The PDK used here is IHP SG13G2 with a modified .lib file: the timing, capacitance and power values were changed, while the .lef, .gds and wire RC files are unchanged. All results below are for the modified .lib, and differ from what the original PDK gives.

$ cat src/rtl/ddr_fifo_rdgear_pkg.sv
// Shared types for the ddr_fifo read-side gearbox.
package ddr_fifo_rdgear_pkg;

  typedef enum logic [1:0] {
    RG_IDLE,
    RG_LOAD,
    RG_RUN,
    RG_DRAIN
  } ddr_rdgear_state_t;

  // Width of a slice index; at least one bit so NSLICE=1 still has a legal vector.
  function automatic int unsigned slice_idx_width(int unsigned nslice);
    return (nslice > 1) ? $clog2(nslice) : 1;
  endfunction

endpackage

$ cat src/rtl/ddr_fifo_rdgear_if.sv
// Control, FIFO-side and stream-side signals of the read gearbox.
// Signal names keep the gearbox's own direction prefixes (i_ into it, o_ out of it).
interface ddr_fifo_rdgear_if #(
  parameter int unsigned RWIDTH  = 32,
  parameter int unsigned OWIDTH  = 8,
  parameter int unsigned AWIDTH  = 3,
  parameter int unsigned LCWIDTH = 8
);

  // Run control
  logic               i_clr;
  logic               i_start;
  logic               i_stop;
  logic               i_loop_mode;
  logic [LCWIDTH-1:0] i_loop_cnt;
  logic [AWIDTH-1:0]  i_start_ptr;
  logic [AWIDTH-1:0]  i_stop_ptr;
  // FIFO read port
  logic [RWIDTH-1:0]  i_fifo_rdata;
  logic               i_fifo_empty_n;
  logic               o_fifo_read;
  logic               o_fifo_load_ptr;
  logic               o_fifo_loop_mode;
  logic [AWIDTH-1:0]  o_fifo_start_ptr;
  logic [AWIDTH-1:0]  o_fifo_stop_ptr;
  // Output slice stream
  logic               o_valid;
  logic [OWIDTH-1:0]  o_data;
  logic               o_last;
  logic               i_ready;
  // Status
  logic               o_busy;
  logic               o_done;

  // The gearbox itself
  modport slave (
    input  i_clr, i_start, i_stop, i_loop_mode, i_loop_cnt, i_start_ptr, i_stop_ptr,
    input  i_fifo_rdata, i_fifo_empty_n, i_ready,
    output o_fifo_read, o_fifo_load_ptr, o_fifo_loop_mode, o_fifo_start_ptr, o_fifo_stop_ptr,
    output o_valid, o_data, o_last, o_busy, o_done
  );

  // Whatever controls the gearbox, feeds it and consumes its stream
  modport master (
    output i_clr, i_start, i_stop, i_loop_mode, i_loop_cnt, i_start_ptr, i_stop_ptr,
    output i_fifo_rdata, i_fifo_empty_n, i_ready,
    input  o_fifo_read, o_fifo_load_ptr, o_fifo_loop_mode, o_fifo_start_ptr, o_fifo_stop_ptr,
    input  o_valid, o_data, o_last, o_busy, o_done
  );

endinterface

$ cat src/rtl/ddr_fifo_rdgear.sv
// Read-side consumer of a ddr_fifo: pops RWIDTH entries and emits them as NSLICE
// OWIDTH-bit slices (slice 0 = low bits first) on a valid/ready stream. Also drives
// the FIFO loop-mode controls so a preloaded pattern can replay a set number of passes.
module ddr_fifo_rdgear
  import ddr_fifo_rdgear_pkg::*;
#(
  parameter int unsigned RWIDTH  = 32,
  parameter int unsigned OWIDTH  = 8,
  parameter int unsigned DEPTH   = 8,
  parameter int unsigned AWIDTH  = $clog2(DEPTH),
  parameter int unsigned LCWIDTH = 8
) (
  input logic              i_clk,
  input logic              i_rst_n,
  ddr_fifo_rdgear_if.slave bus
);

  localparam int unsigned NSLICE = RWIDTH / OWIDTH;
  localparam int unsigned SWIDTH = slice_idx_width(NSLICE);
  localparam logic [SWIDTH-1:0] LastSlice = SWIDTH'(NSLICE - 1);
  localparam logic [AWIDTH-1:0] LastAddr  = AWIDTH'(DEPTH - 1);
  localparam logic [LCWIDTH-1:0] OnePass  = LCWIDTH'(1);

  if (RWIDTH % OWIDTH != 0) begin : g_bad_width
    $error("ddr_fifo_rdgear: RWIDTH must be an integer multiple of OWIDTH");
  end

  ddr_rdgear_state_t  state_q, state_d;
  logic [RWIDTH-1:0]  hold_q, hold_d;
  logic               valid_q, valid_d;
  logic [SWIDTH-1:0]  slice_q, slice_d;
  logic [AWIDTH-1:0]  ptr_q, ptr_d;
  logic [LCWIDTH-1:0] passes_q, passes_d;
  logic [LCWIDTH-1:0] cnt_q, cnt_d;
  logic               loop_q, loop_d;
  logic [AWIDTH-1:0]  start_q, start_d;
  logic [AWIDTH-1:0]  stop_q, stop_d;
  logic               done_q, done_d;

  logic accept;
  logic last_acc;
  logic can_pop;
  logic pop;

  // Next-state: FSM, slice sequencing, pop decision and loop/pass tracking
  always_comb begin
    state_d  = state_q;
    hold_d   = hold_q;
    valid_d  = valid_q;
    slice_d  = slice_q;
    ptr_d    = ptr_q;
    passes_d = passes_q;
    cnt_d    = cnt_q;
    loop_d   = loop_q;
    start_d  = start_q;
    stop_d   = stop_q;
    done_d   = 1'b0;
    pop      = 1'b0;

    accept   = valid_q & bus.i_ready;
    last_acc = accept & (slice_q == LastSlice);
    // In loop mode the FIFO replays stored entries, so emptiness does not gate pops.
    can_pop  = loop_q | bus.i_fifo_empty_n;

    if (accept) begin
      if (slice_q == LastSlice) begin
        valid_d = 1'b0;
        slice_d = '0;
      end else begin
        slice_d = slice_q + 1'b1;
      end
    end

    unique case (state_q)
      RG_IDLE: begin
        if (bus.i_start) begin
          loop_d  = bus.i_loop_mode;
          cnt_d   = bus.i_loop_cnt;
          start_d = bus.i_start_ptr;
          stop_d  = bus.i_stop_ptr;
          state_d = bus.i_loop_mode ? RG_LOAD : RG_RUN;
        end
      end
      RG_LOAD: begin
        ptr_d    = start_q;
        passes_d = cnt_q;
        state_d  = RG_RUN;
      end
      RG_RUN: begin
        if (bus.i_stop) begin
          // Stop wins over a pop in the same cycle: the held word finishes, nothing new.
          state_d = RG_DRAIN;
        end else if (can_pop && (!valid_q || last_acc)) begin
          pop     = 1'b1;
          hold_d  = bus.i_fifo_rdata;
          valid_d = 1'b1;
          slice_d = '0;
          if (loop_q) begin
            if (ptr_q == stop_q) begin
              ptr_d    = start_q;
              passes_d = (passes_q == '0) ? '0 : passes_q - 1'b1;
              if (passes_q == OnePass) begin
                state_d = RG_DRAIN;
              end
            end else begin
              ptr_d = (ptr_q == LastAddr) ? '0 : ptr_q + 1'b1;
            end
          end
        end
      end
      RG_DRAIN: begin
        if (!valid_q || last_acc) begin
          state_d = RG_IDLE;
          done_d  = 1'b1;
        end
      end
      default: state_d = RG_IDLE;
    endcase

    // Synchronous clear mirrors reset one cycle later and overrides everything above.
    if (bus.i_clr) begin
      state_d  = RG_IDLE;
      hold_d   = '0;
      valid_d  = 1'b0;
      slice_d  = '0;
      ptr_d    = '0;
      passes_d = '0;
      cnt_d    = '0;
      loop_d   = 1'b0;
      start_d  = '0;
      stop_d   = '0;
      done_d   = 1'b0;
      pop      = 1'b0;
    end
  end

  // State registers, asynchronous active-low reset
  always_ff @(posedge i_clk or negedge i_rst_n) begin
    if (!i_rst_n) begin
      state_q  <= RG_IDLE;
      hold_q   <= '0;
      valid_q  <= 1'b0;
      slice_q  <= '0;
      ptr_q    <= '0;
      passes_q <= '0;
      cnt_q    <= '0;
      loop_q   <= 1'b0;
      start_q  <= '0;
      stop_q   <= '0;
      done_q   <= 1'b0;
    end else begin
      state_q  <= state_d;
      hold_q   <= hold_d;
      valid_q  <= valid_d;
      slice_q  <= slice_d;
      ptr_q    <= ptr_d;
      passes_q <= passes_d;
      cnt_q    <= cnt_d;
      loop_q   <= loop_d;
      start_q  <= start_d;
      stop_q   <= stop_d;
      done_q   <= done_d;
    end
  end

  assign bus.o_fifo_read      = pop;
  assign bus.o_fifo_load_ptr  = (state_q == RG_LOAD);
  assign bus.o_fifo_loop_mode = loop_q;
  assign bus.o_fifo_start_ptr = start_q;
  assign bus.o_fifo_stop_ptr  = stop_q;
  assign bus.o_valid          = valid_q;
  assign bus.o_data           = hold_q[int'(slice_q) * OWIDTH +: OWIDTH];
  assign bus.o_last           = valid_q & (slice_q == LastSlice);
  assign bus.o_busy           = (state_q != RG_IDLE);
  assign bus.o_done           = done_q;

endmodule
$ cat src/flat_wrapper.sv
// flat-port wrapper written by rule: the top's interface ports become plain ports
module ddr_fifo_rdgear_flat import ddr_fifo_rdgear_pkg::*;
#(
  parameter int unsigned RWIDTH  = 32,
  parameter int unsigned OWIDTH  = 8,
  parameter int unsigned DEPTH   = 8,
  parameter int unsigned AWIDTH  = $clog2(DEPTH),
  parameter int unsigned LCWIDTH = 8
)
  (i_clk, i_rst_n, bus_i_clr, bus_i_start, bus_i_stop, bus_i_loop_mode, bus_i_loop_cnt, bus_i_start_ptr, bus_i_stop_ptr, bus_i_fifo_rdata, bus_i_fifo_empty_n, bus_i_ready, bus_o_fifo_read, bus_o_fifo_load_ptr, bus_o_fifo_loop_mode, bus_o_fifo_start_ptr, bus_o_fifo_stop_ptr, bus_o_valid, bus_o_data, bus_o_last, bus_o_busy, bus_o_done);
  ddr_fifo_rdgear_if #(.RWIDTH(RWIDTH), .OWIDTH(OWIDTH), .AWIDTH(AWIDTH), .LCWIDTH(LCWIDTH)) bus_i ();
  input logic i_clk;
  input logic i_rst_n;
  input wire logic [$bits(bus_i.i_clr)-1:0] bus_i_clr;
  input wire logic [$bits(bus_i.i_start)-1:0] bus_i_start;
  input wire logic [$bits(bus_i.i_stop)-1:0] bus_i_stop;
  input wire logic [$bits(bus_i.i_loop_mode)-1:0] bus_i_loop_mode;
  input wire logic [$bits(bus_i.i_loop_cnt)-1:0] bus_i_loop_cnt;
  input wire logic [$bits(bus_i.i_start_ptr)-1:0] bus_i_start_ptr;
  input wire logic [$bits(bus_i.i_stop_ptr)-1:0] bus_i_stop_ptr;
  input wire logic [$bits(bus_i.i_fifo_rdata)-1:0] bus_i_fifo_rdata;
  input wire logic [$bits(bus_i.i_fifo_empty_n)-1:0] bus_i_fifo_empty_n;
  input wire logic [$bits(bus_i.i_ready)-1:0] bus_i_ready;
  output wire logic [$bits(bus_i.o_fifo_read)-1:0] bus_o_fifo_read;
  output wire logic [$bits(bus_i.o_fifo_load_ptr)-1:0] bus_o_fifo_load_ptr;
  output wire logic [$bits(bus_i.o_fifo_loop_mode)-1:0] bus_o_fifo_loop_mode;
  output wire logic [$bits(bus_i.o_fifo_start_ptr)-1:0] bus_o_fifo_start_ptr;
  output wire logic [$bits(bus_i.o_fifo_stop_ptr)-1:0] bus_o_fifo_stop_ptr;
  output wire logic [$bits(bus_i.o_valid)-1:0] bus_o_valid;
  output wire logic [$bits(bus_i.o_data)-1:0] bus_o_data;
  output wire logic [$bits(bus_i.o_last)-1:0] bus_o_last;
  output wire logic [$bits(bus_i.o_busy)-1:0] bus_o_busy;
  output wire logic [$bits(bus_i.o_done)-1:0] bus_o_done;
  assign bus_i.i_clr = bus_i_clr;
  assign bus_i.i_start = bus_i_start;
  assign bus_i.i_stop = bus_i_stop;
  assign bus_i.i_loop_mode = bus_i_loop_mode;
  assign bus_i.i_loop_cnt = bus_i_loop_cnt;
  assign bus_i.i_start_ptr = bus_i_start_ptr;
  assign bus_i.i_stop_ptr = bus_i_stop_ptr;
  assign bus_i.i_fifo_rdata = bus_i_fifo_rdata;
  assign bus_i.i_fifo_empty_n = bus_i_fifo_empty_n;
  assign bus_i.i_ready = bus_i_ready;
  assign bus_o_fifo_read = bus_i.o_fifo_read;
  assign bus_o_fifo_load_ptr = bus_i.o_fifo_load_ptr;
  assign bus_o_fifo_loop_mode = bus_i.o_fifo_loop_mode;
  assign bus_o_fifo_start_ptr = bus_i.o_fifo_start_ptr;
  assign bus_o_fifo_stop_ptr = bus_i.o_fifo_stop_ptr;
  assign bus_o_valid = bus_i.o_valid;
  assign bus_o_data = bus_i.o_data;
  assign bus_o_last = bus_i.o_last;
  assign bus_o_busy = bus_i.o_busy;
  assign bus_o_done = bus_i.o_done;
  ddr_fifo_rdgear #(.RWIDTH(RWIDTH), .OWIDTH(OWIDTH), .DEPTH(DEPTH), .AWIDTH(AWIDTH), .LCWIDTH(LCWIDTH)) u_core (.i_clk(i_clk), .i_rst_n(i_rst_n), .bus(bus_i));
endmodule
$ cat config.mk
export PLATFORM = ihp-sg13g2
export DESIGN_NAME = ddr_fifo_rdgear_flat
export DESIGN_NICKNAME = d
export VERILOG_FILES = /design/src/rtl/ddr_fifo_rdgear_pkg.sv /design/src/rtl/ddr_fifo_rdgear_if.sv /design/src/rtl/ddr_fifo_rdgear.sv /design/src/flat_wrapper.sv
export SDC_FILE = /design/constraint.sdc
export NUM_CORES = 1
export LEC_CHECK = 0
export ABC_CLOCK_PERIOD_IN_PS = 1200
export BUFFER_PORTS_ARGS = -buffer_cell sg13g2_buf_2
export CELL_PAD_IN_SITES_DETAIL_PLACEMENT = 1
export CELL_PAD_IN_SITES_GLOBAL_PLACEMENT = 2
export CORE_MARGIN = 20
export CORE_UTILIZATION = 37
export CTS_BUF_LIST = sg13g2_buf_4 sg13g2_buf_8
export DETAILED_ROUTE_END_ITERATION = 10
export LIB_FILES = /design/modified/sg13g2_stdcell_typ_1p20V_25C.lib
export MAX_ROUTING_LAYER = Metal4
export PLACE_DENSITY = 0.82
export SLEW_MARGIN = 20
export SYNTH_ARGS = -nofsm -noshare
export SYNTH_HDL_FRONTEND = slang
export SYNTH_SLANG_ARGS = --single-unit
$ cat constraint.sdc
create_clock -name i_clk -period 1.2 [get_ports i_clk]
set_clock_uncertainty 0.05 [all_clocks]
set_input_delay 0.18 -clock i_clk [delete_from_list [all_inputs] [get_ports i_clk]]
set_output_delay 0.18 -clock i_clk [all_outputs]
set_load 0.03 [all_outputs]
$ cat ihp-sg13g2_excerpts/config.mk
# From ihp-sg13g2/config.mk (excerpt)
# The design's config.mk overrides what is set with ?=.
export DONT_USE_CELLS += \
sg13g2_lgcp_1 \
sg13g2_sighold \
sg13g2_slgcp_1 \
sg13g2_dfrbp_2
export IO_PLACER_V ?= Metal2
export IO_PLACER_H ?= Metal3
export MIN_ROUTING_LAYER    ?= Metal2
export MAX_ROUTING_LAYER    ?= Metal5
$ cat ihp-sg13g2_excerpts/tech.lef
# From ihp-sg13g2/lef/sg13g2_tech.lef (excerpt)
LAYER Metal2
  TYPE ROUTING ;
  DIRECTION VERTICAL ;
  PITCH 0.48 ;
  WIDTH 0.20 ;
END Metal2
LAYER Metal3
  TYPE ROUTING ;
  DIRECTION HORIZONTAL ;
  PITCH 0.42 ;
  WIDTH 0.20 ;
END Metal3
LAYER Metal4
  TYPE ROUTING ;
  DIRECTION VERTICAL ;
  PITCH 0.48 ;
  WIDTH 0.20 ;
END Metal4
LAYER Metal5
  TYPE ROUTING ;
  DIRECTION HORIZONTAL ;
  PITCH 0.42 ;
  WIDTH 0.20 ;
END Metal5
# From ihp-sg13g2/lef/sg13g2_stdcell.lef (excerpt)
SITE CoreSite
  CLASS CORE ;
  SIZE 0.48 BY 3.78 ;
END CoreSite
$ cat ihp-sg13g2_excerpts/setRC.tcl
# From ihp-sg13g2/setRC.tcl (excerpt)
# Resistance in kohm and capacitance in pF, per um of wire. Final timing uses extracted values instead.
set_layer_rc -layer Metal2 -resistance 2.53519E-03 -capacitance 1.69121E-04
set_layer_rc -layer Metal3 -resistance 1.54329E-03 -capacitance 1.82832E-04
set_layer_rc -layer Metal4 -resistance 6.31424E-04 -capacitance 1.66454E-04
set_layer_rc -layer Metal5 -resistance 6.84051E-04 -capacitance 8.57431E-05
set_wire_rc -signal -resistance 2.07259E-03 -capacitance 1.73072E-04
set_wire_rc -clock -resistance 2.48603E-03 -capacitance 1.44812E-04
$ cat ihp-sg13g2_excerpts/modified/cells.lib
/* modified .lib: these are not the original PDK's values */
/* Excerpt of the modified library that the flow read. Cells: for some kinds of gate, the type with
   the most instances after synthesis of the first run. Some cells of the worst setup path after
   layout of the first run are included. Some of that path's arcs have their delay table, with only
   the index points near the path's slews and loads. The other tables are samples, cut to their
   first index points. Other cells, attributes and tables are omitted. */
/* /design/modified/sg13g2_stdcell_typ_1p20V_25C.lib (modified) */
library (sg13g2_stdcell_typ_1p20V_25C) {
  delay_model : table_lookup;
  capacitive_load_unit (1,pf);
  leakage_power_unit : "1pW";
  time_unit : "1ns";
  voltage_unit : "1V";
  input_threshold_pct_fall : 50;
  input_threshold_pct_rise : 50;
  nom_voltage : 1.2;
  output_threshold_pct_fall : 50;
  output_threshold_pct_rise : 50;
  slew_lower_threshold_pct_fall : 20;
  slew_lower_threshold_pct_rise : 20;
  slew_upper_threshold_pct_fall : 80;
  slew_upper_threshold_pct_rise : 80;
  power_lut_template (POWER_7x7ds1) {
    variable_1 : input_transition_time;
    variable_2 : total_output_net_capacitance;
  }
  lu_table_template (TIMING_DELAY_7x7ds1) {
    variable_1 : input_net_transition;
    variable_2 : total_output_net_capacitance;
  }
  power_lut_template (passive_POWER_7x1ds1) {
    variable_1 : input_transition_time;
  }
  cell (sg13g2_a22oi_1) {
    area : 10.8486;
    cell_leakage_power : 124.979;
    pin (Y) {
      direction : "output";
      function : "!((A1*A2)+(B1*B2))";
      timing () {
        related_pin : "A1";
        timing_sense : negative_unate;
        timing_type : combinational;
        cell_rise (TIMING_DELAY_7x7ds1) {
          index_1 ("0.0186, 0.0966");
          index_2 ("0.001, 0.0234, 0.039");
          values ( \
            "0.0454233, 0.155862, 0.231622", \
            "0.0689035, 0.183839, 0.259913" \
          );
        }
      }
    }
    pin (A1) {
      direction : "input";
      capacitance : 0.00403469;
    }
    pin (A2) {
      direction : "input";
      capacitance : 0.0040244;
    }
    pin (B1) {
      direction : "input";
      capacitance : 0.00394923;
    }
    pin (B2) {
      direction : "input";
      capacitance : 0.00392001;
    }
  }
  cell (sg13g2_and2_1) {
    area : 9.072;
    cell_leakage_power : 198.158;
    pin (X) {
      direction : "output";
      function : "(A*B)";
      timing () {
        related_pin : "A";
        timing_sense : positive_unate;
        timing_type : combinational;
        cell_rise (TIMING_DELAY_7x7ds1) {
          index_1 ("0.0186, 0.0966, 0.174");
          index_2 ("0.001, 0.0234");
          values ( \
            "0.0616567, 0.125626", \
            "0.0915931, 0.156468", \
            "0.111238, 0.176881" \
          );
        }
      }
    }
    pin (A) {
      direction : "input";
      capacitance : 0.00333075;
    }
    pin (B) {
      direction : "input";
      capacitance : 0.00332232;
    }
  }
  cell (sg13g2_buf_1) {
    area : 7.2576;
    cell_leakage_power : 123.555;
    pin (X) {
      direction : "output";
      function : "A";
    }
    pin (A) {
      direction : "input";
      capacitance : 0.00255763;
    }
  }
  cell (sg13g2_buf_2) {
    area : 9.072;
    pin (X) {
      direction : "output";
      function : "A";
      timing () {
        related_pin : "A";
        timing_sense : positive_unate;
        timing_type : combinational;
        cell_rise (TIMING_DELAY_7x7ds1) {
          index_1 ("0.0186, 0.0966, 0.174");
          index_2 ("0.001, 0.0468");
          values ( \
            "0.0386871, 0.0870794", \
            "0.0645208, 0.113659", \
            "0.0812358, 0.131396" \
          );
        }
      }
    }
    pin (A) {
      direction : "input";
      capacitance : 0.00295976;
    }
  }
  cell (sg13g2_dfrbpq_1) {
    area : 48.9888;
    cell_leakage_power : 607.514;
    pin (Q) {
      direction : "output";
      function : "IQ";
    }
    pin (CLK) {
      direction : "input";
      capacitance : 0.00318513;
      internal_power () {
        rise_power (passive_POWER_7x1ds1) {
          index_1 ("0.0186, 0.0966, 0.174");
          values ( \
            "0.00927931, 0.00895482, 0.008977" \
          );
        }
      }
    }
    pin (D) {
      direction : "input";
      capacitance : 0.00163256;
    }
    pin (RESET_B) {
      direction : "input";
      capacitance : 0.00584966;
    }
    ff (IQ,IQN) {
      clear : "RESET_B'";
      clocked_on : "CLK";
      next_state : "D";
    }
  }
  cell (sg13g2_dfrbpq_2) {
    area : 50.8032;
    pin (Q) {
      direction : "output";
      function : "IQ";
      timing () {
        related_pin : "CLK";
        timing_sense : non_unate;
        timing_type : rising_edge;
        cell_fall (TIMING_DELAY_7x7ds1) {
          index_1 ("0.0186, 0.0966");
          index_2 ("0.001, 0.0468");
          values ( \
            "0.143445, 0.197085", \
            "0.175761, 0.22934" \
          );
        }
      }
    }
    pin (CLK) {
      direction : "input";
      capacitance : 0.00319592;
    }
    pin (D) {
      direction : "input";
      capacitance : 0.00163677;
    }
    pin (RESET_B) {
      direction : "input";
      capacitance : 0.00590033;
    }
    ff (IQ,IQN) {
      clear : "RESET_B'";
      clocked_on : "CLK";
      next_state : "D";
    }
  }
  cell (sg13g2_inv_1) {
    area : 5.4432;
    cell_leakage_power : 49.7725;
    pin (Y) {
      direction : "output";
      function : "!(A)";
      timing () {
        related_pin : "A";
        timing_sense : negative_unate;
        timing_type : combinational;
        cell_rise (TIMING_DELAY_7x7ds1) {
          index_1 ("0.0186, 0.0966, 0.174");
          index_2 ("0.001, 0.0234");
          values ( \
            "0.0162461, 0.0670686", \
            "0.0314684, 0.100629", \
            "0.0390728, 0.127214" \
          );
        }
      }
    }
    pin (A) {
      direction : "input";
      capacitance : 0.00401443;
    }
  }
  cell (sg13g2_mux4_1) {
    area : 38.1024;
    cell_leakage_power : 371.98;
    pin (X) {
      direction : "output";
      function : "(A0*(!S0*!S1))+(A1*(S0*!S1))+(A2*(!S0*S1))+(A3*(S0*S1))";
      timing () {
        related_pin : "A0";
        timing_sense : positive_unate;
        timing_type : combinational;
        cell_rise (TIMING_DELAY_7x7ds1) {
          index_1 ("0.0186, 0.0966");
          index_2 ("0.001, 0.0234");
          values ( \
            "0.122369, 0.193286", \
            "0.151697, 0.222734" \
          );
        }
      }
    }
    pin (A0) {
      direction : "input";
      capacitance : 0.00258763;
    }
    pin (A1) {
      direction : "input";
      capacitance : 0.00256656;
    }
    pin (A2) {
      direction : "input";
      capacitance : 0.00258638;
    }
    pin (A3) {
      direction : "input";
      capacitance : 0.00264381;
    }
    pin (S0) {
      direction : "input";
      capacitance : 0.00767137;
    }
    pin (S1) {
      direction : "input";
      capacitance : 0.00466679;
    }
  }
  cell (sg13g2_nand2_1) {
    area : 7.2576;
    cell_leakage_power : 99.9321;
    pin (Y) {
      direction : "output";
      function : "!(A*B)";
      internal_power () {
        related_pin : "B";
        rise_power (POWER_7x7ds1) {
          index_1 ("0.0186, 0.0966");
          index_2 ("0.001, 0.0234, 0.039");
          values ( \
            "0.00180306, 0.00193944, 0.00191662", \
            "0.00166205, 0.00181361, 0.00181841" \
          );
        }
      }
    }
    pin (A) {
      direction : "input";
      capacitance : 0.00392486;
    }
    pin (B) {
      direction : "input";
      capacitance : 0.00405024;
    }
  }
  cell (sg13g2_nand2b_2) {
    area : 14.5152;
    pin (Y) {
      direction : "output";
      function : "!(!A_N*B)";
      timing () {
        related_pin : "A_N";
        timing_sense : positive_unate;
        timing_type : combinational;
        cell_fall (TIMING_DELAY_7x7ds1) {
          index_1 ("0.0186, 0.0966, 0.174");
          index_2 ("0.001, 0.0468");
          values ( \
            "0.0774765, 0.173174", \
            "0.112596, 0.208501", \
            "0.136656, 0.233741" \
          );
        }
      }
    }
    pin (A_N) {
      direction : "input";
      capacitance : 0.00299156;
    }
    pin (B) {
      direction : "input";
      capacitance : 0.0076373;
    }
  }
  cell (sg13g2_nor2_1) {
    area : 7.2576;
    cell_leakage_power : 91.2159;
    pin (Y) {
      direction : "output";
      function : "!(A+B)";
    }
    pin (A) {
      direction : "input";
      capacitance : 0.00367922;
    }
    pin (B) {
      direction : "input";
      capacitance : 0.00353206;
    }
  }
  cell (sg13g2_nor3_2) {
    area : 16.3296;
    pin (Y) {
      direction : "output";
      function : "!(A+B+C)";
      timing () {
        related_pin : "B";
        timing_sense : negative_unate;
        timing_type : combinational;
        cell_rise (TIMING_DELAY_7x7ds1) {
          index_1 ("0.0186, 0.0966");
          index_2 ("0.001, 0.0468");
          values ( \
            "0.0420534, 0.175107", \
            "0.0580083, 0.194017" \
          );
        }
      }
    }
    pin (A) {
      direction : "input";
      capacitance : 0.00696922;
    }
    pin (B) {
      direction : "input";
      capacitance : 0.00695968;
    }
    pin (C) {
      direction : "input";
      capacitance : 0.00674194;
    }
  }
  cell (sg13g2_o21ai_1) {
    area : 9.072;
    cell_leakage_power : 153.234;
    pin (Y) {
      direction : "output";
      function : "!((A1+A2)*B1)";
      timing () {
        related_pin : "A1";
        timing_sense : negative_unate;
        timing_type : combinational;
        cell_rise (TIMING_DELAY_7x7ds1) {
          index_1 ("0.0186, 0.0966");
          index_2 ("0.001, 0.0234, 0.039");
          values ( \
            "0.0427786, 0.143121, 0.21183", \
            "0.0610229, 0.16386, 0.23275" \
          );
        }
      }
      internal_power () {
        related_pin : "B1";
        rise_power (POWER_7x7ds1) {
          index_1 ("0.0186, 0.0966, 0.174");
          index_2 ("0.001, 0.0234, 0.039");
          values ( \
            "0.00182971, 0.00238457, 0.00237633", \
            "0.00166401, 0.00212956, 0.00217166", \
            "0.00182421, 0.00197327, 0.00212059" \
          );
        }
      }
    }
    pin (A1) {
      direction : "input";
      capacitance : 0.00354013;
    }
    pin (A2) {
      direction : "input";
      capacitance : 0.00350763;
    }
    pin (B1) {
      direction : "input";
      capacitance : 0.00337011;
    }
  }
  cell (sg13g2_or2_1) {
    area : 9.072;
    cell_leakage_power : 78.1286;
    pin (X) {
      direction : "output";
      function : "(A+B)";
      timing () {
        related_pin : "A";
        timing_sense : positive_unate;
        timing_type : combinational;
        cell_rise (TIMING_DELAY_7x7ds1) {
          index_1 ("0.0186, 0.0966");
          index_2 ("0.001, 0.0234, 0.039");
          values ( \
            "0.0512937, 0.11133, 0.150854", \
            "0.0851127, 0.145625, 0.185198" \
          );
        }
      }
    }
    pin (A) {
      direction : "input";
      capacitance : 0.00311063;
    }
    pin (B) {
      direction : "input";
      capacitance : 0.00289437;
    }
  }
  cell (sg13g2_xor2_1) {
    area : 14.5152;
    cell_leakage_power : 142.309;
    pin (X) {
      direction : "output";
      function : "(A^B)";
      timing () {
        related_pin : "A";
        timing_sense : non_unate;
        timing_type : combinational;
        cell_rise (TIMING_DELAY_7x7ds1) {
          index_1 ("0.0186, 0.0966");
          index_2 ("0.001, 0.0234, 0.039");
          values ( \
            "0.0352357, 0.1144, 0.16862", \
            "0.0524038, 0.13426, 0.188656" \
          );
        }
      }
    }
    pin (A) {
      direction : "input";
      capacitance : 0.00787102;
    }
    pin (B) {
      direction : "input";
      capacitance : 0.00703579;
    }
  }
}
Results with the modified .lib:
* Cells and area after synthesis of the first run, for the excerpt's cell types
** Cells by type
- dfrbpq_1 :: count 64, area of all instances 3135.3 µm²
- inv_1 :: count 56, area of all instances 304.8 µm²
- nand2_1 :: count 44, area of all instances 319.3 µm²
- o21ai_1 :: count 39, area of all instances 353.8 µm²
- a22oi_1 :: count 18, area of all instances 195.3 µm²
- nor2_1 :: count 14, area of all instances 101.6 µm²
- buf_1 :: count 9, area of all instances 65.3 µm²
- mux4_1 :: count 8, area of all instances 304.8 µm²
- and2_1 :: count 6, area of all instances 54.4 µm²
- buf_2 :: count 6, area of all instances 54.4 µm²
- xor2_1 :: count 3, area of all instances 43.5 µm²
- or2_1 :: count 3, area of all instances 27.2 µm²
- nor3_2 :: count 1, area of all instances 16.3 µm²
- nand2b_2 :: count 1, area of all instances 14.5 µm²
- other types (18) :: count 69, area of all instances 800.2 µm²
- total :: count 341, area of all instances 5790.9 µm²

* Worst setup path after layout of the first run, arc by arc
Extracted parasitics: loads include the wires, and delays are computed at the effective capacitance, not at the whole load.
** Start of the path
- Kind :: register to output
- Clock arrival at the launching flip-flop :: 0.2284 ns
** Arc by arc
- dfrbpq_2 :: timing arc CLK to Q, transitions rise to fall, wire delay to the input 0.0000 ns, input transition 0.0206 ns, fanout 7, output load 0.0323 pF, arc delay 0.1808 ns
- nand2b_2 :: timing arc A_N to Y, transitions fall to fall, wire delay to the input 0.0002 ns, input transition 0.0533 ns, fanout 2, output load 0.0113 pF, arc delay 0.1147 ns
- nor3_2 :: timing arc B to Y, transitions fall to rise, wire delay to the input 0.0001 ns, input transition 0.0560 ns, fanout 2, output load 0.0142 pF, arc delay 0.0882 ns
- nand3_1 :: timing arc C to Y, transitions rise to fall, wire delay to the input 0.0002 ns, input transition 0.0791 ns, fanout 1, output load 0.0063 pF, arc delay 0.1013 ns
- buf_4 :: timing arc A to X, transitions fall to fall, wire delay to the input 0.0001 ns, input transition 0.0823 ns, fanout 7, output load 0.0366 pF, arc delay 0.0812 ns
- inv_1 :: timing arc A to Y, transitions fall to rise, wire delay to the input 0.0006 ns, input transition 0.0295 ns, fanout 1, output load 0.0038 pF, arc delay 0.0250 ns
- buf_2 :: timing arc A to X, transitions rise to rise, wire delay to the input 0.0000 ns, input transition 0.0197 ns, fanout 1, output load 0.0330 pF, arc delay 0.0725 ns
** End of the path
- Data arrival time :: 0.8938 ns
- Required time :: 0.9700 ns
- Slack :: 0.0762 ns

Results with the modified .lib:
==> results of run 1 <==
stage by stage:
step	setup TNS (ns)	setup slack [ns]
finish	0	0.0762
global route	-0.0000582	-0.0000582
CTS	0	0.0115
detailed placement	0	0.0868
global placement	0	0.119
floorplan	0	0.139
state kept, by name, indices dropped and copies added, names as in the netlist:
name / flops
u_core.hold_q: 32
u_core.cnt_q: 8
u_core.passes_q: 8
u_core.bus.o_fifo_start_ptr: 3
u_core.bus.o_fifo_stop_ptr: 3
u_core.ptr_q: 3
u_core.slice_q: 2
u_core.state_q: 2
u_core.bus.o_done: 1
u_core.bus.o_fifo_loop_mode: 1
u_core.bus.o_valid: 1
final cells by class:
class                           instances  area, µm²  area share [%]
Clock buffer                           17        392            5.52
Sequential cell                        64       3140            44.2
Inverter                               56        305            4.29
Timing Repair Buffer                  121       1040            14.6
Multi-Input combinational cell        205       2230            31.4
Yosys cell counts, drive strengths merged (4+ instances only):
cell	number	area, µm²
a21o	4	50.8
mux4	8	305
a22oi	18	195
nor2b	5	45.4
o21ai	39	354
a221oi	6	87.1
nand2b	5	50.8
and2	6	54.4
nand3	14	127
inv	56	305
nor2	16	123
dfrbpq	64	3140
buf	16	134
nand2	44	319
a21oi	10	102
nand3b	7	88.9
power by group:
group	switching (mW)	total, mW	internal (mW)
sequential	0.0741	2.64	2.56
clock	0.649	1.33	0.677
combinational	0.356	0.541	0.185
total	1.08	4.50	3.42
cells by family (layout without fill, tap and decap cells):
group,after synthesis,in the layout
mux,11,11
simple gates,112,112
buf+inv,72,194
flops,64,64
xor+xnor,5,5
compound gates,77,77
worst reg2reg max path, delay by kind of cell (launching register included):
family / cells / stage delay (ns)
DFF: 1 / 0.19
AOI/OAI and AO/OA: 1 / 0.12
and+or+nand+nor: 3 / 0.28
buffers and inverters: 3 / 0.34
path summary, 6_finish.rpt:
path	cells past startpoint	end	slack, ns	start
setup / recovery	6	bus_o_fifo_read	0.08	u_core.state_q[0]
hold / removal	3	u_core.hold_q[12]	0.03	bus_i_fifo_rdata[12]
setup reg to reg	7	u_core.passes_q[2]	0.11	u_core.state_q[0]
hold reg to reg	2	u_core.hold_q[11]	0.18	u_core.hold_q[11]
max in group asynchronous	3	u_core.hold_q[23]	0.71	i_rst_n
min in group asynchronous	1	u_core.bus.o_fifo_stop_ptr[1]	0.09	i_rst_n
timing repair:
action                     CTS  global route
resized for setup            3             2
setup endpoints to repair    7             7
pin swaps                    1             1
setup buffers                0             2
routing by layer:
layer   vias to the layer above  global-route usage [%]
Metal5                        -                       -
Metal4                        0                  0.0507
Metal3                       17                    10.9
Metal2                     1213                    16.0
Metal1                     1459                       -
==> impl_results.md, run 1 <==
- Number of inserted diodes: 0
- WL Metal2: 6.75 mm
- Slew HR: 90.9%
- Core area: 15,100 µm²
- PD cells: 634 nW/µm²
- Sink Count: 64
- Port bufs: 74
- Min Clock Period, post-route: 1.12 ns
- Worst-Skew Late Latency: 0.23 ns
- Die height: 165 µm
- Seq/Total Area, Yosys: 54.1%
- Most used DFF post-synth: dfrbpq_1
- Total number of vias: 2,689
- Total chip power: 4.50 mW
- Drt first pass iters: 4
- Layout cell share with drive strength beyond 1: 23.1%
- Metal4 Routed Length: 94 µm
- # nets final: 519
- CP cell instances: nand2b_2 -> nor3_2 -> nand3_1 -> buf_4 -> inv_1 -> buf_2
- Syn. warnings: 1
- Slew Viols, Final: 0
- Post-Synthesis Cell Area: 5790 µm²
- Period utilisation layout: 93.6%
- Placed cell count: 444
- Largest net degree at the start of global routing: 17
- Fin cells: 463
- Fin area: 7100 µm²
- Final hold slack: 0.0251 ns
- CTS tree: done
- Bufs on Longest Clock Path: 2
- Lkg Pwr: 392 nW
- Utilization after layout: 47.0%
- Syn Area/Cell: 17.0 µm²
- Avg WL per Cell: 27.1 µm
- Synthesized net count: 395
- Synthesized flop and latch total: 64
- Compound-Gate Fraction of Synth Area: 13.6%
- Multiplexer share of the synthesized area: 6.20%
- Final ANT Viol Nets: 0
- Max-fanout violation count: 1
- Global route total overflow: 0
- Initial antenna violation count: 0
- Tapcells: 0
- First-pass GRT wire length: 19.9 mm
- Hold-fix buffers at CTS: 0
- Status: finished, violations left
- XOR/XNOR Fraction of Synth Area: 1.25%
- Data required time of the worst path: 0.97 ns
- Crit-path max FO: 7
- Crit Path Class: reg -> out
- Via density: 5.81
- Detailed Route WL: 12.5 mm
- Post-DP Area: 6680 µm²
- Metal3 wire length: 5.71 mm
- Most frequent cells in the layout: buf_2, dfrbpq_1, inv_1
- Layout area overhead: 22.6%
- Measured slew at the worst slew-check pin: 0.228 ns
- Final setup fails: 0
- Largest family of logic cells by synthesized area: simple AND/OR/NAND/NOR gates
- CP Capture Type: output port
- Fmax achieved: 890 MHz
- DR iter-0 viols: 88
- I/O pins: 75
- Worst-path clk slew: 0.02 ns
- Final hold vios: 0
- Routability Congestion: 0.647
- CP Launch Type: flop
- Worst hold path type: in -> reg
- GRT Total Usage: 9.14%
- Slowest-stage cell, CP: dfrbpq_2
- Number of distinct library cells after synthesis: 32
- Filler cells: 1,049
- Maximum VDD drop: 7.12 mV
- Mapped Cells: 341
- Crit path buf inv count: 3
- Commonest non-fill, non-tap cell in the layout: buf_2
- Simple-gate share of the synthesized area: 17.2%
- Detailed placement HPWL: 9.98 mm
- Die X: 165 µm
- Root Buffer: buf_4
- H-tree depth: 4
- Max Cap Violations: 0
- CP Data Arrival Time: 0.89 ns
- Full die area: 27,300 µm²
- DRC Markers: 0
- Failing checks: max-fanout violations
- Top layer in use: Metal4
- Vias in the first global route: 3,063
- CP peak stage delay: 0.18 ns
- CTS Buf Count: 17
- Row Count: 32
- Delay-heaviest family, CP: simple AND/OR/NAND/NOR gates
- Starting density of the core: 38.4%
(Power assumes the default switching activity.)
==> run 2: changes to the inputs <==
--- a/config.mk
+++ b/config.mk
@@ -5,17 +5,18 @@
 export SDC_FILE = /design/constraint.sdc
 export NUM_CORES = 1
 export LEC_CHECK = 0
+export ABC_AREA = 1
 export ABC_CLOCK_PERIOD_IN_PS = 1200
 export BUFFER_PORTS_ARGS = -buffer_cell sg13g2_buf_2
 export CELL_PAD_IN_SITES_DETAIL_PLACEMENT = 1
 export CELL_PAD_IN_SITES_GLOBAL_PLACEMENT = 2
 export CORE_MARGIN = 20
-export CORE_UTILIZATION = 37
+export CORE_UTILIZATION = 36
 export CTS_BUF_LIST = sg13g2_buf_4 sg13g2_buf_8
 export DETAILED_ROUTE_END_ITERATION = 10
 export LIB_FILES = /design/modified/sg13g2_stdcell_typ_1p20V_25C.lib
 export MAX_ROUTING_LAYER = Metal4
-export PLACE_DENSITY = 0.82
+export PLACE_DENSITY = 0.83
 export SLEW_MARGIN = 20
 export SYNTH_ARGS = -nofsm -noshare
 export SYNTH_HDL_FRONTEND = slang
Results with the modified .lib:
==> run 2 against run 1 <==
- the flow still finishes with violations (max-fanout violations)
- hold slack about the same
- final area fell by 2.9%
- wire length down 3.0%
- synthesized cell count rose by 9.7%
- sequential share of layout area increased by 1.4 points
- critical path type unchanged
- global-route usage decreased by 0.69 points
- maximum frequency is 1.5% higher
==> impl_results.md, run 2 <==
- DR iter-0 viols: 111 (was 88)
- Sink Count: 64 (unchanged)
- Detailed placement HPWL: 9.76 mm (was 9.98 mm)
- Row Count: 32 (unchanged)
- DRC Markers: 0 (unchanged)
- CP Data Arrival Time: 0.88 ns (was 0.89 ns)
- Setup WS post-layout: 0.0932 ns (was 0.0762 ns)
- Bufs on Longest Clock Path: 2 (unchanged)
- Critical R2R Launch: u_core.slice_q[0] (was u_core.state_q[0])
- Drt first pass iters: 4 (unchanged)
- Most frequent cells in the layout: buf_2, inv_1, dfrbpq_1 (was buf_2, dfrbpq_1, inv_1)
- Synth top area cells: dfrbpq_1, a22oi_1, inv_1 (was dfrbpq_1, o21ai_1, nand2_1)
- Measured slew at the worst slew-check pin: 0.220 ns (was 0.228 ns)
- # nets final: 540 (was 519)
- Avg WL per Cell: 25.1 µm (was 27.1 µm)
- Utilization after layout: 45.3% (was 47.0%)
- Worst hold path type: in -> reg (unchanged)
- Crit-path max FO: 5 (was 7)
- HP Start: bus_i_stop_ptr[0] (was bus_i_fifo_rdata[12])
- Data required time of the worst path: 0.97 ns (about the same)
- Most flops, register: u_core.hold_q (unchanged)
- Synthesized flop and latch total: 64 (unchanged)
- Full die area: 27,600 µm² (was 27,300 µm²)
- CTS tree: done (unchanged)
- Metal3 wire length: 5.41 mm (was 5.71 mm)
- Min Clock Period, post-route: 1.11 ns (was 1.12 ns)
- Most common cell in the netlist: inv_1 (was dfrbpq_1)
- Post-Synthesis Cell Area: 5730 µm² (was 5790 µm²)
- R2r setup slk: 0.12 ns (was 0.11 ns)
- Worst-Skew Late Latency: 0.23 ns (about the same)
- Maximum VDD drop: 13.4 mV (was 7.12 mV)
- Port bufs: 74 (unchanged)
- WL Metal2: 6.72 mm (was 6.75 mm)
- Fin area: 6890 µm² (was 7100 µm²)
- Syn. warnings: 1 (unchanged)
- Metal4 Routed Length: 36 µm (was 94 µm)
- I/O pins: 75 (unchanged)
- Root Buffer: buf_4 (unchanged)
- Slew Viols, Final: 0 (unchanged)
- Top-area cell type share of the netlist area: 54.7% (was 54.1%)
- H-tree depth: 4 (unchanged)
- Fmax achieved: 904 MHz (was 890 MHz)
- Routability Congestion: 0.652 (was 0.647)
- Max-fanout violation count: 1 (unchanged)
- Max reg flops: 32 (unchanged)
- Post-DP Area: 6470 µm² (was 6680 µm²)
- Reg-to-reg critical path endpoint: u_core.hold_q[7] (was u_core.passes_q[2])
- Global route total overflow: 0 (unchanged)
- Period utilisation layout: 92.2% (was 93.6%)
- Max Cap Violations: 0 (unchanged)
- Die X: 166 µm (was 165 µm)
- CP Capture Type: output port (unchanged)
- Core area: 15,200 µm² (was 15,100 µm²)
- Detailed Route WL: 12.2 mm (was 12.5 mm)
- Lkg Pwr: 401 nW (was 392 nW)
- Largest regs: u_core.hold_q: 32 flops, u_core.cnt_q: 8 flops, u_core.passes_q: 8 flops (unchanged)
- Initial antenna violation count: 0 (unchanged)
- Number of inserted diodes: 0 (unchanged)
- Largest net degree at the start of global routing: 17 (unchanged)
- Total number of vias: 2,709 (was 2,689)
- Number of distinct library cells after synthesis: 22 (was 32)
- Layout area overhead: 20.2% (was 22.6%)
- Die height: 166 µm (was 165 µm)
- GRT Total Usage: 8.45% (was 9.14%)
- Synth area leader: dfrbpq_1 (unchanged)
- Layout cell share with drive strength beyond 1: 22.9% (was 23.1%)
- Crit Path Class: reg -> out (unchanged)
- Tapcells: 0 (unchanged)
- Synthesized net count: 428 (was 395)
- Status: finished, violations left (unchanged)
- First-pass GRT wire length: 19.1 mm (was 19.9 mm)
- Mapped Cells: 374 (was 341)
- CTS Buf Count: 17 (unchanged)
- Failing checks: max-fanout violations (unchanged)
- PD cells: 848 nW/µm² (was 634 nW/µm²)
- Place WS: 0.168 ns (was 0.0868 ns)
- Worst Hold End: u_core.bus.o_fifo_stop_ptr[0] (was u_core.hold_q[12])
- Filler cells: 1,103 (was 1,049)
- Syn Area/Cell: 15.3 µm² (was 17.0 µm²)
- Synth cell count leaders: inv_1, dfrbpq_1, nor2_1, o21ai_1, a22oi_1 (was dfrbpq_1, inv_1, nand2_1, o21ai_1, a22oi_1)
- Seq/Total Area, Yosys: 54.7% (was 54.1%)
- Final setup fails: 0 (unchanged)
- Slew HR: 91.2% (was 90.9%)
- Setup_tns: 0 ns (unchanged)
- Final ANT Viol Nets: 0 (unchanged)
- Starting density of the core: 37.7% (was 38.4%)
- CP Launch Type: flop (unchanged)
- Hold-fix buffers at CTS: 0 (unchanged)
- Vias in the first global route: 3,025 (was 3,063)
- Final hold vios: 0 (unchanged)
- Via density: 5.60 (was 5.81)
- Most used DFF post-synth: dfrbpq_1 (unchanged)
- WHS Path Cells: 3 (unchanged)
- Worst reg-to-reg path cell count: 10 (was 7)
- Commonest non-fill, non-tap cell in the layout: buf_2 (unchanged)
- Worst-path clk slew: 0.02 ns (about the same)
## run 2: cell types whose count changed after synthesis, moves of 5 or more
cell	previous run	this run
nor2b_1	5	13
a21oi_1	8	15
nand3_1	14	0
o21ai_1	39	45
nand2_1	44	33
nand2_2	0	5
nand3b_1	7	0
and2_1	6	1
nor2_1	14	46
inv_1	56	75
a221oi_1	6	0
buf_1	9	4
mux4_1	8	0
a22oi_1	18	40
## run 2: cell type report
class                   count  area, µm²  area share (%)
repair buffers            105        920            13.3
inverters                  76        421            6.11
flip-flops and latches     64       3140            45.5
multi-input cells         222       2020            29.3
clock buffers              17        392            5.69
## run 2: power breakdown
| part | switching (mW) | internal (mW) | total [mW] |
|---|---|---|---|
| clock | 0.646 | 0.677 | 1.32 |
| combinational | 1.01 | 0.476 | 1.49 |
| sequential | 0.195 | 2.84 | 3.04 |
| total | 1.85 | 3.99 | 5.85 |
## run 2: how the worst max path moves through the flow
stage                        endpoint  slack, ns         startpoint  cells past startpoint
floorplan               bus_o_data[0]       0.29  u_core.slice_q[1]                      4
global placement    u_core.hold_q[29]       0.19  u_core.state_q[1]                      8
detailed placement   u_core.hold_q[7]       0.17  u_core.state_q[1]                      7
CTS                     bus_o_data[2]      0.003  u_core.slice_q[1]                      4
global route          bus_o_fifo_read     -0.008  u_core.slice_q[0]                      7
finish                bus_o_fifo_read       0.09  u_core.slice_q[0]                      7
## run 2: layer usage
metal / track usage [%] / vias to the layer above / share of wire, %
Metal2: 15.0 / 1221 / 55
Metal1: - / 1478 / -
Metal4: 0.0485 / 0 / 0.30
Metal3: 9.84 / 10 / 44
Metal5: - / - / 0
## run 2: per-stage QoR
step | hold WS [ns] | std cells | power [mW]
2_1_floorplan | 0.176 | 374 | 4.12
3_3_place_gp | 0.186 | 465 | 4.52
3_5_place_dp | 0.189 | 465 | 4.55
4_1_cts | 0.0135 | 484 | 5.91
5_1_grt | 0.00761 | 484 | 6.19
6_report | 0.0252 | 484 | 5.85
## run 2: kinds of logic (layout without fill, tap and decap cells)
| kind of cell | after synthesis | in the layout | synth area share (%) |
|---|---|---|---|
| flops | 64 | 64 | 54.7 |
| compound gates | 100 | 100 | 17.1 |
| xor+xnor | 9 | 9 | 2.28 |
| buf+inv | 88 | 198 | 10.1 |
| simple gates | 113 | 113 | 15.8 |
## run 2: worst max-delay path: stages, from the launching register on
cell and delay [ns]:
dfrbpq_2 0.19, nand2_2 0.08, nor2b_1 0.07, nor2_1 0.05, inv_1 0.05, nand2_2 0.06
nor2_2 0.07, buf_4 0.09
## run 2: what timing repair did
action                                  in CTS  in global routing
endpoints found under the setup margin       1                 14
gates resized for setup                      0                  6
setup buffers                                2                  0
pin swaps                                    2                  0
==> run 3: changes to the inputs <==
--- a/config.mk
+++ b/config.mk
@@ -17,6 +17,7 @@
 export LIB_FILES = /design/modified/sg13g2_stdcell_typ_1p20V_25C.lib
 export MAX_ROUTING_LAYER = Metal4
 export PLACE_DENSITY = 0.83
+export REMOVE_ABC_BUFFERS = 1
 export SLEW_MARGIN = 20
 export SYNTH_ARGS = -nofsm -noshare
 export SYNTH_HDL_FRONTEND = slang
Results with the modified .lib:
==> run 3 against run 2 <==
- the flow still finishes with violations (max-fanout violations)
- clock-buffer cell count unchanged
- clock power about the same
- final cell count increased by 0.62%
- register-to-register slack improved by 0.05 ns
- die area unchanged
- critical path type is now in -> out
- critical endpoint unchanged
- largest cell class unchanged
- highest routed layer unchanged
==> impl_results.md, run 3 (same netlist as run 2, synthesis figures left out) <==
- Most frequent cells in the layout: buf_2, inv_1, dfrbpq_1 (unchanged)
- Layout area overhead: 21.3% (was 20.2%)
- DR iter-0 viols: 101 (was 111)
- Worst-Skew Late Latency: 0.23 ns (about the same)
- Max-fanout violation count: 1 (unchanged)
- Die height: 166 µm (unchanged)
- Port bufs: 74 (unchanged)
- Fin area: 6950 µm² (was 6890 µm²)
- Max reg flops: 32 (unchanged)
- Int Power: 4.01 mW (was 3.99 mW)
- Reg-to-reg critical path endpoint: u_core.hold_q[28] (was u_core.hold_q[7])
- Number of inserted diodes: 0 (unchanged)
- Bufs on Longest Clock Path: 2 (unchanged)
- Sink Count: 64 (unchanged)
- Starting density of the core: 37.7% (unchanged)
- Min Clock Period, post-route: 1.13 ns (was 1.11 ns)
- Final ANT Viol Nets: 0 (unchanged)
- Final setup fails: 0 (unchanged)
- Status: finished, violations left (unchanged)
- GRT Total Usage: 8.48% (was 8.45%)
- Avg WL per Cell: 24.7 µm (was 25.1 µm)
- Worst-path clk slew: 0.02 ns (about the same)
- WHS Path Cells: 3 (unchanged)
- Core area: 15,200 µm² (unchanged)
- H-tree depth: 4 (unchanged)
- Slew HR: 88.7% (was 91.2%)
- CTS tree: done (unchanged)
- Global route total overflow: 0 (unchanged)
- CP cell instances: dlygate4sd3_1 -> buf_2 -> inv_1 -> nand2_2 -> nor2_2 -> buf_8 -> buf_2 (was nand2_2 -> nor2b_1 -> nor2_1 -> inv_1 -> nand2_2 -> nor2_2 -> buf_4)
- Crit Path Class: in -> out (was reg -> out)
- Flop pwr share: 51.9% (about the same)
- Crit-path max FO: 8 (was 5)
- CP Data Arrival Time: 0.90 ns (was 0.88 ns)
- Switching power: 1.85 mW (about the same)
- Setup_tns: 0 ns (unchanged)
- PD cells: 842 nW/µm² (was 848 nW/µm²)
- Total number of vias: 2,711 (was 2,709)
- Largest net degree at the start of global routing: 17 (unchanged)
- Slew Viols, Final: 0 (unchanged)
- # nets final: 543 (was 540)
- Most flops, register: u_core.hold_q (unchanged)
- Detailed placement HPWL: 9.75 mm (was 9.76 mm)
- Post-DP Area: 6520 µm² (was 6470 µm²)
- R2r setup slk: 0.17 ns (was 0.12 ns)
- Maximum VDD drop: 7.56 mV (was 13.4 mV)
- Slowest-stage cell, CP: dlygate4sd3_1 (was dfrbpq_2)
- Data required time of the worst path: 0.97 ns (about the same)
- CP Launch Type: primary input (was flop)
- Routability Congestion: 0.664 (was 0.652)
- Via density: 5.57 (was 5.60)
- Switch share: 31.5% (was 31.7%)
- Critical R2R Launch: u_core.state_q[0] (was u_core.slice_q[0])
- Worst Hold End: u_core.cnt_q[4] (was u_core.bus.o_fifo_stop_ptr[0])
- Vias in the first global route: 3,060 (was 3,025)
- First-pass GRT wire length: 19.3 mm (was 19.1 mm)
- Max Cap Violations: 0 (unchanged)
- Lkg Pwr: 399 nW (was 401 nW)
- Tapcells: 0 (unchanged)
- Period utilisation layout: 93.9% (was 92.2%)
- Clock power frac: 22.4% (was 22.6%)
- Combinational fraction of design power: 25.7% (was 25.4%)
- Drt first pass iters: 4 (unchanged)
- RSZ-0062 raised after global routing: no
- Cell mode on critical path: buf_2 (was nand2_2)
- DRC Markers: 0 (unchanged)
- Final hold vios: 0 (unchanged)
- Initial antenna violation count: 0 (unchanged)
- I/O pins: 75 (unchanged)
- Root Buffer: buf_4 (unchanged)
- Layout cell share with drive strength beyond 1: 24.0% (was 22.9%)
- Row Count: 32 (unchanged)
- Full die area: 27,600 µm² (unchanged)
- Detailed Route WL: 12.0 mm (was 12.2 mm)
- Worst reg-to-reg path cell count: 10 (unchanged)
- Measured slew at the worst slew-check pin: 0.283 ns (was 0.220 ns)
- HP Start: bus_i_loop_cnt[4] (was bus_i_stop_ptr[0])
- CTS Buf Count: 17 (unchanged)
- CP Capture Type: output port (unchanged)
- Largest regs: u_core.hold_q: 32 flops, u_core.cnt_q: 8 flops, u_core.passes_q: 8 flops (unchanged)
- Failing checks: max-fanout violations (unchanged)
- Fmax achieved: 887 MHz (was 904 MHz)
- CP peak stage delay: 0.25 ns (was 0.19 ns)
- Commonest non-fill, non-tap cell in the layout: buf_2 (unchanged)
- Die X: 166 µm (unchanged)
- Worst hold path type: in -> reg (unchanged)
==> run 3: cell count changes in the layout (fill, tap and decap cells not counted) <==
cell,delta
nor2_2,+1
buf_1,-3
buf_8,+2
dlygate4sd3_1,+1
buf_2,+5
buf_4,-2
nor2_1,-1
==> run 3: repair_timing <==
item / in CTS / in global routing
gates resized for setup: 2 / 5
setup buffers: 1 / 1
hold buffers: 1 / 0
hold endpoints to repair: 1 / 0
setup endpoints to repair: 5 / 5
pin swaps: 1 / 1
==> run 3: metal layers <==
metal	up-vias	routed length, µm	global-route usage, %
Metal3	10	5610	10.0
Metal2	1218	6380	15.0
Metal5	-	0	-
Metal4	0	54	0
Metal1	1483	-	-
==> run 3: cell type report <==
class | instances | area, µm²
Clock buffer | 17 | 392
Sequential cell | 64 | 3140
Fill cell | 1098 | 8260
Timing Repair Buffer | 108 | 978
Inverter | 76 | 421
Multi-Input combinational cell | 222 | 2020
==> run 3: worst max-delay path by stage <==
stage	start	to	slack, ns	cells past startpoint
after floorplan	u_core.slice_q[1]	u_core.hold_q[0]	0.05	8
after global placement	u_core.state_q[1]	u_core.hold_q[6]	0.17	9
after detailed placement	u_core.state_q[1]	u_core.hold_q[14]	0.11	9
after CTS	u_core.slice_q[0]	bus_o_fifo_read	0.03	8
after global routing	u_core.slice_q[1]	bus_o_data[5]	0.0002	6
final	bus_i_clr	bus_o_fifo_read	0.07	7
==> run 3: power groups by stage <==
stage | combinational (mW) | sequential [mW] | clock, mW
2_1_floorplan | 1.03 | 3.06 | 0
3_3_place_gp | 1.48 | 3.04 | 0
3_5_place_dp | 1.50 | 3.05 | 0
4_1_cts | 1.52 | 3.04 | 1.34
5_1_grt | 1.69 | 3.07 | 1.42
6_report | 1.51 | 3.04 | 1.31
==> run 3: worst max-delay path: cells and delay by family <==
family	cells	cell delay (ns)
and+or+nand+nor	2	0.15
buffers and inverters	5	0.57
==> run 3: metrics by stage <==
| step | std cells | total power [mW] | worst slack, ns | hold WS [ns] | utilization [%] |
|---|---|---|---|---|---|
| final | 487 | 5.86 | 0.0727 | 0.0233 | 45.7 |
| after detailed placement | 467 | 4.56 | 0.105 | 0.191 | 42.8 |
| after floorplan | 362 | 4.08 | 0.0535 | 0.175 | - |
| after global placement | 467 | 4.52 | 0.174 | 0.189 | 42.8 |
| after CTS | 486 | 5.90 | 0.0310 | 0.00925 | 45.6 |
| after global routing | 487 | 6.18 | 0.000219 | 0.0139 | 45.7 |
